File: config.mk
export PLATFORM = asap7
export DESIGN_NAME = serial_paralelo_align
export DESIGN_NICKNAME = d
export VERILOG_FILES = /design/src/rtl/serial_paralelo_align_pkg.sv /design/src/rtl/serial_paralelo_align_shift8.sv /design/src/rtl/serial_paralelo_align.sv
export SDC_FILE = /design/constraint.sdc
export NUM_CORES = 1
export LEC_CHECK = 0
export BUFFER_PORTS_ARGS = -buffer_cell BUFx2_ASAP7_75t_R
export CORE_UTILIZATION = 30
export CORNER = BC
export DETAILED_ROUTE_END_ITERATION = 7
export SYNTH_ARGS = -nofsm -noshare
export SYNTH_HDL_FRONTEND = slang
export SYNTH_SLANG_ARGS = --single-unit
File: constraint.sdc
# times in ps, capacitances in fF
create_clock -name clk_32f -period 260 [get_ports clk_32f]
set_input_delay 26 -clock clk_32f [delete_from_list [all_inputs] [get_ports clk_32f]]
set_output_delay 26 -clock clk_32f [all_outputs]
set_load 0.5 [all_outputs]
File: src/rtl/serial_paralelo_align_pkg.sv
// Shared definitions for the serial link lane: comma symbol, lock depth and RX FSM encoding.
// Also imported by the TX parallel-to-serial stage so both ends agree on the idle symbol.
package serial_paralelo_align_pkg;

  localparam logic [7:0] COMMA_BC       = 8'hBC;
  localparam int         LOCK_COUNT_DEF = 4;

  typedef enum logic [1:0] {
    HUNT   = 2'd0,
    ALIGN  = 2'd1,
    LOCKED = 2'd2
  } sp_state_t;

  // Increment that sticks at the limit so the comma counter never wraps.
  function automatic logic [3:0] sat_inc(input logic [3:0] value, input logic [3:0] limit);
    return (value >= limit) ? limit : value + 4'd1;
  endfunction

endpackage

File: src/rtl/serial_paralelo_align_shift8.sv
// Bit-level front end: serial shift register plus byte-phase counter.
// Exposes the candidate byte (history + current bit) and the byte-boundary flag.
module sp_shift8 (
  input  logic       clk_32f,
  input  logic       reset,
  input  logic       data_in,
  input  logic       hunt,
  output logic [7:0] nxt,
  output logic       boundary
);

  // Only the seven most recent bits are needed to form the candidate byte.
  logic [6:0] sr;
  logic [2:0] bit_cnt;

  assign nxt      = {sr, data_in};
  assign boundary = !hunt && (bit_cnt == 3'd7);

  always_ff @(posedge clk_32f or posedge reset) begin
    if (reset) begin
      sr      <= '0;
      bit_cnt <= '0;
    end else begin
      sr <= nxt[6:0];
      // Held at zero while hunting so the phase restarts right after a comma match.
      if (hunt)
        bit_cnt <= '0;
      else
        bit_cnt <= bit_cnt + 3'd1;
    end
  end

endmodule

File: src/rtl/serial_paralelo_align.sv
// Per-lane RX aligner: hunts for the idle comma, locks byte phase, strips commas from the byte stream.
// Optional build macro SP_REALIGN_EN: drop lock and re-hunt after two misaligned commas while LOCKED.
module serial_paralelo_align
  import serial_paralelo_align_pkg::*;
#(
  parameter logic [7:0] COMMA      = COMMA_BC,
  parameter int         LOCK_COUNT = LOCK_COUNT_DEF
) (
  input  logic       clk_32f,
  input  logic       reset,
  input  logic       data_in,
  output logic [7:0] data_out,
  output logic       byte_strobe,
  output logic       valid_out,
  output logic       active
);

  localparam logic [3:0] LOCK_N = 4'(LOCK_COUNT);

  sp_state_t  state;
  logic [3:0] comma_cnt;
  logic [7:0] nxt;
  logic       boundary;
  logic       is_comma;

  assign is_comma = (nxt == COMMA);

  sp_shift8 u_shift8 (
    .clk_32f  (clk_32f),
    .reset    (reset),
    .data_in  (data_in),
    .hunt     (state == HUNT),
    .nxt      (nxt),
    .boundary (boundary)
  );

`ifdef SP_REALIGN_EN
  logic [1:0] misalign_cnt;
`endif

  always_ff @(posedge clk_32f or posedge reset) begin
    if (reset) begin
      state       <= HUNT;
      comma_cnt   <= '0;
      data_out    <= 8'h00;
      byte_strobe <= 1'b0;
      valid_out   <= 1'b0;
      active      <= 1'b0;
`ifdef SP_REALIGN_EN
      misalign_cnt <= '0;
`endif
    end else begin
      byte_strobe <= 1'b0;
      valid_out   <= 1'b0;
      case (state)
        HUNT: begin
          if (is_comma) begin
            comma_cnt <= 4'd1;
            if (LOCK_N == 4'd1) begin
              state  <= LOCKED;
              active <= 1'b1;
            end else begin
              state <= ALIGN;
            end
          end
        end
        ALIGN: begin
          if (boundary) begin
            data_out    <= nxt;
            byte_strobe <= 1'b1;
            if (is_comma) begin
              comma_cnt <= sat_inc(comma_cnt, LOCK_N);
              if (comma_cnt + 4'd1 >= LOCK_N) begin
                state  <= LOCKED;
                active <= 1'b1;
              end
            end else begin
              comma_cnt <= '0;
              state     <= HUNT;
            end
          end
        end
        LOCKED: begin
`ifdef SP_REALIGN_EN
          if (misalign_cnt == 2'd2) begin
            // Phase has slipped: abandon the partial byte and search again.
            state        <= HUNT;
            active       <= 1'b0;
            comma_cnt    <= '0;
            misalign_cnt <= '0;
          end else if (boundary) begin
            data_out    <= nxt;
            byte_strobe <= 1'b1;
            valid_out   <= !is_comma;
            if (is_comma)
              misalign_cnt <= '0;
          end else if (is_comma) begin
            misalign_cnt <= misalign_cnt + 2'd1;
          end
`else
          if (boundary) begin
            data_out    <= nxt;
            byte_strobe <= 1'b1;
            valid_out   <= !is_comma;
          end
`endif
        end
        default: begin
          state     <= HUNT;
          comma_cnt <= '0;
          active    <= 1'b0;
        end
      endcase
    end
  end

endmodule

==> results of run 1 <==
report_power, final:
part           switching, mW  internal [mW]
Sequential           0.00593          0.100
Combinational         0.0163        0.00797
Clock                 0.0464         0.0182
flip-flops by register name (all words and copies together) (netlist names):
signal,flops
state,2
data_out,8
comma_cnt,3
byte_strobe,1
active,1
valid_out,1
u_shift8.bit_cnt,3
u_shift8.sr,7
through the flow:
step	instances	cell area [um2]	worst slack, ps
after global routing	204	21.1	72.2
after CTS	204	21.1	80.5
after detailed placement	198	20.6	85.4
final	204	21.1	80.8
after floorplan	133	18.3	99.3
after global placement	198	20.6	88.3
layer usage:
| layer | vias to the layer above | track usage | part of all wire |
|---|---|---|---|
| M1 | 413 | - | - |
| M2 | 586 | 0.0909 | 0.41 |
| M3 | 51 | 0.0779 | 0.49 |
| M4 | 8 | 0.0193 | 0.090 |
| M5 | 0 | 0.00816 | 0.011 |
| M6 | 0 | 0 | 0 |
| M7 | - | 0 | 0 |
critical path, stage by stage (launching register included):
cell and delay (ps):
DFFASRHQNx1 61, NOR3x1 39, NAND2x1 42, OA21x2 24
path summary, 6_finish.rpt:
path,depth (start not counted),start,slack [ps],endpoint
setup / recovery,3,u_shift8.bit_cnt[0],81,data_out[7]
max in group asynchronous,2,reset,211,u_shift8.sr[5]
min in group asynchronous,2,reset,22,byte_strobe
hold / removal,3,data_in,14,u_shift8.sr[0]
hold reg to reg,1,u_shift8.sr[5],37,u_shift8.sr[6]
setup reg to reg,3,u_shift8.bit_cnt[0],81,data_out[7]
kinds of logic after synthesis:
kind of cell,Yosys count,synth area share
AOI/OAI and AO/OA,29,0.195
DFF,26,0.574
other,1,0.00255
buffers and inverters,27,0.0756
xor gates and xnor gates,2,0.0187
and+or+nand+nor,23,0.134
layout make-up:
class                      instances  area (um2)  share of cell area
timing repair buffer              15        1.09              0.0519
clock buffer                       3       0.219              0.0104
clock inverter                     1      0.0729             0.00346
multi-input combinational         54        5.98               0.284
sequential                        26        9.86               0.467
tap                               54        1.57              0.0747
inverter                          25        1.15              0.0546
tie                               26        1.14              0.0539
cell usage in the layout (no fill, tap or decap), types with 2 or more instances in the layout:
cell type | Yosys | routed
AND2x2 | 3 | 3
AND3x1 | 2 | 2
AND4x1 | 2 | 2
AO21x1 | 8 | 8
AOI22x1 | 2 | 2
BUFx2 | 2 | 18
DFFASRHQNx1 | 26 | 26
INVx1 | 23 | 23
INVx3 | 2 | 3
NAND2x1 | 5 | 5
OA21x2 | 10 | 10
OA31x2 | 2 | 2
OAI21x1 | 2 | 2
OAI22x1 | 2 | 2
OR2x2 | 2 | 2
OR3x1 | 2 | 2
OR4x2 | 2 | 2
OR5x1 | 2 | 2
TIEHIx1 | 1 | 26
XOR2x2 | 2 | 2
timing repair:
item / in CTS / in global routing
hold endpoints to repair: 1 / 0
hold buffers: 2 / 0
resized for setup: 0 / 0
==> flow_summary.json, run 1 <==
{
  "status": "completed",
  "pin_count": 14,
  "yosysTopAreaCell": "DFFASRHQNx1",
  "ys.flop_type": "DFFASRHQNx1",
  "grt_remaining_overflow": 0,
  "fp.dieArea_um2": 91.5,
  "dieHeight_um": 9.57,
  "synth_top_area_share": 0.574,
  "crit_type": "reg2reg",
  "leakagePower_nw": 9.10,
  "maxSlewHeadroom": 0.508,
  "drv_cap": 0,
  "wl_m2_um": 114,
  "synthCells": 108,
  "routed-via-count": 1058,
  "post-cts-setup-buffers": 0,
  "ir_drop_v": 0.00226,
  "seq_area_frac_synth": 0.574,
  "clock_latency_ps": 37,
  "drtIter0Drc": 23,
  "track_usage": 0.0403,
  "synthesis.area_um2": 17.2,
  "start_util": 0.314,
  "viasPerCell": 5.19,
  "row_count": 27,
  "drive_gt1_frac": 0.287,
  "ys_ff_latch": 26,
  "core_region_area_um2": 54.7,
  "fin_util": 0.385,
  "ctsHtreeMaxLevel": 1,
  "fin_tns_setup_ps": 0,
  "synth_most_common_cell": "DFFASRHQNx1",
  "period_share": 0.689,
  "io_buffers": 13,
  "post_drt_wl_per_cell_um": 1.37,
  "synth_cell_type_count": 26,
  "clkSlewWorstSetupHoldPaths_ps": 33,
  "nNetsFinal": 154,
  "cts_root_buffer": "BUFx2",
  "skew_ps": 3.20,
  "whs_ps": 13.9,
  "dp_hpwl_um": 211,
  "slew_violations": 0,
  "place_congestion": 0.508,
  "numCtsBuffers": 3,
  "finalHoldViolCount": 0,
  "setup_viol": 0,
  "power_uw": 195,
  "tightest_slew_ps": 157,
  "dr_wl_m4_um": 25,
  "fmax_mhz": 5580,
  "cp.required_ps": 286,
  "yosys-top-cells-count": "26 x DFFASRHQNx1, 23 x INVx1, 10 x OA21x2",
  "firstDrtPassIters": 2,
  "routed_wl_um": 279,
  "area_delta_synth_final_pct": 22.8,
  "cp_data_arrival_time_ps": 205,
  "dr_wl_m3_um": 136,
  "clk_path_buf_depth": 2,
  "path_max_fanout": 12,
  "grt_pass1_vias": 1010,
  "diodes": 0,
  "antenna_left": 0,
  "yosys_warnings": 1,
  "synth_top_cells_by_area": "DFFASRHQNx1 57%, OA21x2 5.9%, INVx1 5.9%, AO21x1 4.1%, NAND2x1 2.5%",
  "grt_max_degree": 27,
  "synthArstFlopShare": 1.00,
  "clock_sinks": 26,
  "rsz0062_at_grt": "no",
  "drc_errors": 0,
  "crit_path_start_kind": "flip-flop",
  "grt_pass1_wl_um": 461,
  "hold_class": "in2reg",
  "die_x_um": 9.57,
  "cp-end-kind": "flip-flop",
  "power_density_nw_per_um2": 9240,
  "cts_tree": "built",
  "min_period_ps": 179,
  "avgSynthCellArea_um2": 0.159,
  "n_fill_cell": 279
}
(Power assumes the default switching activity.)
==> run 2: changes to the inputs <==
==> constraint.sdc (replaced) <==
# times in ps, capacitances in fF
create_clock -name clk_32f -period 163 [get_ports clk_32f]
set_input_delay 16.3 -clock clk_32f [delete_from_list [all_inputs] [get_ports clk_32f]]
set_output_delay 16.3 -clock clk_32f [all_outputs]
set_load 0.5 [all_outputs]
==> run 2 against run 1 <==
  * Utilization increased by 2.5 points
  * Sequential share of layout area decreased by 2.8 points
  * First-iteration DRC count increased by 17%
  * Global-route usage increased by 0.18 points
  * Clock power increased by 59%
  * Setup slack got worse by 80 ps
  * Critical path depth increased by 1
  * Die area unchanged
  * Cell count increased by 7.4%
==> flow_summary.json, run 2 (synthesized netlist as in run 1, its figures left out) <==
{
  "fp.dieArea_um2": 91.5,
  "skew_ps": 4.12,
  "routed_wl_um": 290,
  "fin_util": 0.410,
  "slew_violations": 0,
  "firstDrtPassIters": 4,
  "maxSlewHeadroom": 0.816,
  "period_share": 0.994,
  "clkSlewWorstSetupHoldPaths_ps": 31,
  "die_x_um": 9.57,
  "largest_reg_flops": 8,
  "place_inst": 211,
  "post_drt_wl_per_cell_um": 1.32,
  "start_util": 0.314,
  "nNetsFinal": 169,
  "drive_gt1_frac": 0.358,
  "pin_count": 14,
  "min_period_ps": 162,
  "dieHeight_um": 9.57,
  "track_usage": 0.0421,
  "setup_viol": 0,
  "cp.required_ps": 190,
  "cts_tree": "built",
  "fin_tns_setup_ps": 0,
  "crit_path_start_kind": "flip-flop",
  "diodes": 0,
  "drc_errors": 0,
  "clock_latency_ps": 38,
  "core_region_area_um2": 54.7,
  "grt_max_degree": 27,
  "row_count": 27,
  "place_congestion": 0.483,
  "min_path_cells": 3,
  "path_max_fanout": 5,
  "ir_drop_v": 0.00477,
  "routed-via-count": 1148,
  "viasPerCell": 5.24,
  "drtIter0Drc": 27,
  "numCtsBuffers": 3,
  "tightest_slew_ps": 59.0,
  "reg_top3": "data_out x8, u_shift8.sr x7",
  "leakagePower_nw": 10.9,
  "status": "completed",
  "cp-end-kind": "flip-flop",
  "drv_cap": 0,
  "ctsHtreeMaxLevel": 1,
  "clock_sinks": 26,
  "cts_root_buffer": "BUFx2",
  "io_buffers": 13,
  "grt_pass1_wl_um": 493,
  "grt_pass1_vias": 1102,
  "grt_remaining_overflow": 0,
  "hold_class": "in2reg",
  "fin_cells": 219,
  "max_flop_register": "data_out",
  "finalHoldViolCount": 0,
  "clk_path_buf_depth": 2,
  "power_density_nw_per_um2": 14200,
  "worst_r2r_path_depth": 4,
  "crit_type": "reg2reg",
  "mostFrequentLayoutCells": "26 x DFFASRHQNx1, 26 x TIEHIx1, 23 x INVx1",
  "antenna_left": 0,
  "rsz0062_at_grt": "yes",
  "dp_hpwl_um": 218,
  "area_delta_synth_final_pct": 30.6,
  "cp_data_arrival_time_ps": 189,
  "fmax_mhz": 6170
}
[run 2: cell types whose count changed in the layout (fill, tap and decap cells not counted)]
cell     delta
BUFx3      +14
BUFx2       +1
NAND2x1     -1
NAND2x2     +1
[run 2: per-stage QoR]
| stage | instance area [um2] | setup WS [ps] | hold slack, ps | total power [mW] |
|---|---|---|---|---|
| finish | 22.4 | 0.903 | 4.63 | 0.320 |
| global route | 22.4 | -1.59 | 3.75 | 0.331 |
| global placement | 21.8 | 4.38 | 22.1 | 0.218 |
| floorplan | 18.3 | 2.31 | 6.33 | 0.207 |
| CTS | 22.3 | 0.0704 | 3.59 | 0.322 |
| detailed placement | 21.8 | 2.95 | 21.5 | 0.219 |
[run 2: layout make-up]
type | instances | area (um2)
Fill cell | 277 | 32.3
Sequential cell | 26 | 9.86
Multi-Input combinational cell | 54 | 6.04
Timing Repair Buffer | 30 | 2.39
Tap cell | 54 | 1.57
Inverter | 25 | 1.15
Tie cell | 26 | 1.14
Clock buffer | 3 | 0.219
Clock inverter | 1 | 0.0729
[run 2: where the power goes]
| part | internal [mW] | total, mW | switching (mW) |
|---|---|---|---|
| clock network | 0.0290 | 0.103 | 0.0745 |
| logic | 0.0191 | 0.0505 | 0.0314 |
| registers | 0.159 | 0.166 | 0.00623 |
[run 2: layer usage]
metal	vias to the layer above	routed length, um	GRT usage
M2	632	114	0.0969
M7	-	0	0
M4	5	31	0.0193
M1	443	-	-
M3	68	140	0.0818
M6	0	0	0
M5	0	4	0.00672
[run 2: timing repair]
action,in CTS,in global routing
resized for setup,0,1
hold endpoints to repair,28,0
setup buffers,0,1
hold buffers,3,0
setup endpoints to repair,0,11
[run 2: worst paths after layout]
check / start / to / slack (ps)
hold reg to reg: u_shift8.sr[5] / u_shift8.sr[6] / 34
setup reg to reg: u_shift8.sr[5] / comma_cnt[2] / 0.9
min in group asynchronous: reset / data_out[2] / 5
hold / removal: data_in / u_shift8.sr[0] / 5
setup / recovery: u_shift8.sr[5] / comma_cnt[2] / 0.9
max in group asynchronous: reset / u_shift8.sr[4] / 137
[run 2: critical path, cell delays in order, from the launching register on]
cell and delay [ps]:
DFFASRHQNx1 52, INVx3 8, OR4x2 33, OR5x1 43, OAI22x1 14
==> run 3: changes to the inputs <==
--- a/config.mk
+++ b/config.mk
@@ -9,6 +9,7 @@
 export CORE_UTILIZATION = 30
 export CORNER = BC
 export DETAILED_ROUTE_END_ITERATION = 7
+export PLACE_DENSITY = 0.58
 export SYNTH_ARGS = -nofsm -noshare
 export SYNTH_HDL_FRONTEND = slang
 export SYNTH_SLANG_ARGS = --single-unit
==> run 3 against run 2 <==
  * Clock skew shrank 0.13 ps
  * Global-route usage is essentially flat
  * Via count grew 0.44%
  * Sequential share of layout area shrank 0.23 points
  * Design area grew 0.52%
  * Fmax is essentially flat
  * Clock-buffer cell count is the same
  * Power grew 0.41%
  * Critical endpoint unchanged
  * Largest cell class unchanged
  * Largest power group unchanged
  * Highest routed layer unchanged
==> flow_summary.json, run 3 (synthesized netlist as in run 1, its figures left out) <==
{
  "core_region_area_um2": 54.7,
  "post_drt_wl_per_cell_um": 1.33,
  "power_density_nw_per_um2": 14200,
  "largest_reg_flops": 8,
  "crit_buf_inv": 1,
  "n_fill_cell": 285,
  "clkSlewWorstSetupHoldPaths_ps": 32,
  "crit_type": "reg2reg",
  "io_buffers": 13,
  "worst_path_max_delay_cell": "DFFASRHQNx1",
  "row_count": 27,
  "viasPerCell": 5.22,
  "firstDrtPassIters": 2,
  "dieHeight_um": 9.57,
  "clk_path_buf_depth": 2,
  "drc_errors": 0,
  "grt_pass1_wl_um": 486,
  "slowest_delay_ps": 53,
  "dp_hpwl_um": 221,
  "place_congestion": 0.486,
  "reg_top3": "data_out x8, u_shift8.sr x7",
  "drv_cap": 0,
  "pin_count": 14,
  "routed_wl_um": 295,
  "hold_class": "in2reg",
  "whs_ps": 4.35,
  "place_inst": 211,
  "multi_input_area_um2": 5.98,
  "track_usage": 0.0423,
  "regArea_um2": 9.86,
  "skew_ps": 3.99,
  "tightest_slew_ps": 58.6,
  "drtIter0Drc": 35,
  "fin_ws_ps": 0.970,
  "maxSlewHeadroom": 0.817,
  "cp.required_ps": 190,
  "clock_latency_ps": 38,
  "grt_remaining_overflow": 0,
  "mostFrequentLayoutCells": "26 x DFFASRHQNx1, 26 x TIEHIx1, 23 x INVx1",
  "top_layer_used": "M5",
  "max_flop_register": "data_out",
  "leakagePower_nw": 11.1,
  "crit_family": "simple AND/OR/NAND/NOR gates",
  "cp-end-kind": "flip-flop",
  "cp_data_arrival_time_ps": 189,
  "numCtsBuffers": 3,
  "fin_cells": 221,
  "nNetsFinal": 171,
  "grt_max_degree": 27,
  "crit_path_start_kind": "flip-flop",
  "cts_resized": 0,
  "wl_m2_um": 117,
  "rsz0062_at_grt": "yes",
  "path_max_fanout": 5,
  "fin_tns_setup_ps": 0,
  "cts_root_buffer": "BUFx2",
  "period_share": 0.994,
  "fp.dieArea_um2": 91.5,
  "cts_tree": "built",
  "finalHoldViolCount": 0,
  "dr_wl_m3_um": 146,
  "clock_sinks": 26,
  "crit_chain": "INVx3 > OR4x2 > OR5x1 > OAI22x1",
  "dr_wl_m4_um": 27,
  "routed-via-count": 1153,
  "ir_drop_v": 0.00408,
  "area_delta_synth_final_pct": 31.3,
  "start_util": 0.314,
  "die_x_um": 9.57,
  "grt_pass1_vias": 1019,
  "status": "completed",
  "setup_viol": 0,
  "diodes": 0,
  "fmax_mhz": 6170,
  "slew_violations": 0,
  "preCtsSetupSlack_ps": 3.62,
  "min_period_ps": 162,
  "ctsHtreeMaxLevel": 1,
  "drive_gt1_frac": 0.359,
  "antenna_left": 0,
  "power_uw": 321
}
-- run 3: cell count changes in the layout (fill, tap and decap cells not counted) --
cell     previous run  this run
BUFx3              14        16
NAND2x1             4         5
NAND2x2             1         0
-- run 3: metrics by stage --
stage | utilization | area, um2
2_1_floorplan | - | 18.3
3_3_place_gp | 0.398 | 21.8
3_5_place_dp | 0.398 | 21.8
4_1_cts | 0.407 | 22.3
5_1_grt | 0.412 | 22.6
6_report | 0.412 | 22.6
-- run 3: path summary, 6_finish.rpt --
| path | start | endpoint | slack (ps) | cells past startpoint |
|---|---|---|---|---|
| worst max-delay path | u_shift8.sr[5] | comma_cnt[2] | 1 | 4 |
| worst min-delay path | data_in | u_shift8.sr[0] | 4 | 3 |
| worst max register to register | u_shift8.sr[5] | comma_cnt[2] | 1 | 4 |
| worst min register to register | u_shift8.sr[5] | u_shift8.sr[6] | 35 | 1 |
| max in group asynchronous | reset | u_shift8.sr[5] | 138 | 4 |
| min in group asynchronous | reset | data_out[2] | 7 | 4 |
-- run 3: layout make-up --
| type | count | area share |
|---|---|---|
| tie cells | 26 | 0.0504 |
| flip-flops and latches | 26 | 0.437 |
| clock inverters | 1 | 0.00323 |
| well taps | 54 | 0.0698 |
| clock buffers | 3 | 0.00970 |
| inverters | 25 | 0.0511 |
| repair buffers | 32 | 0.114 |
| multi-input cells | 54 | 0.265 |
-- run 3: metal layers --
| metal | vias up | GRT usage |
|---|---|---|
| M1 | 447 | - |
| M2 | 641 | 0.0986 |
| M3 | 58 | 0.0797 |
| M4 | 7 | 0.0198 |
| M5 | 0 | 0.00816 |
| M6 | 0 | 0 |
| M7 | - | 0 |
-- run 3: report_power, final --
part	leakage (nW)	switching (mW)	internal (mW)
Combinational	8.15	0.0311	0.0197
Sequential	2.77	0.00632	0.159
Clock	0.179	0.0754	0.0290
Total	11.1	0.113	0.208
-- run 3: worst min-delay path: cells and delay by family --
kind                   cells  cell delay (ps)
buffers and inverters      3               40
-- run 3: repair_timing --
item                                    CTS  global route
hold buffers                              3             0
endpoints found under the setup margin    0            12
endpoints found under the hold margin    28             0
setup buffers                             0             3
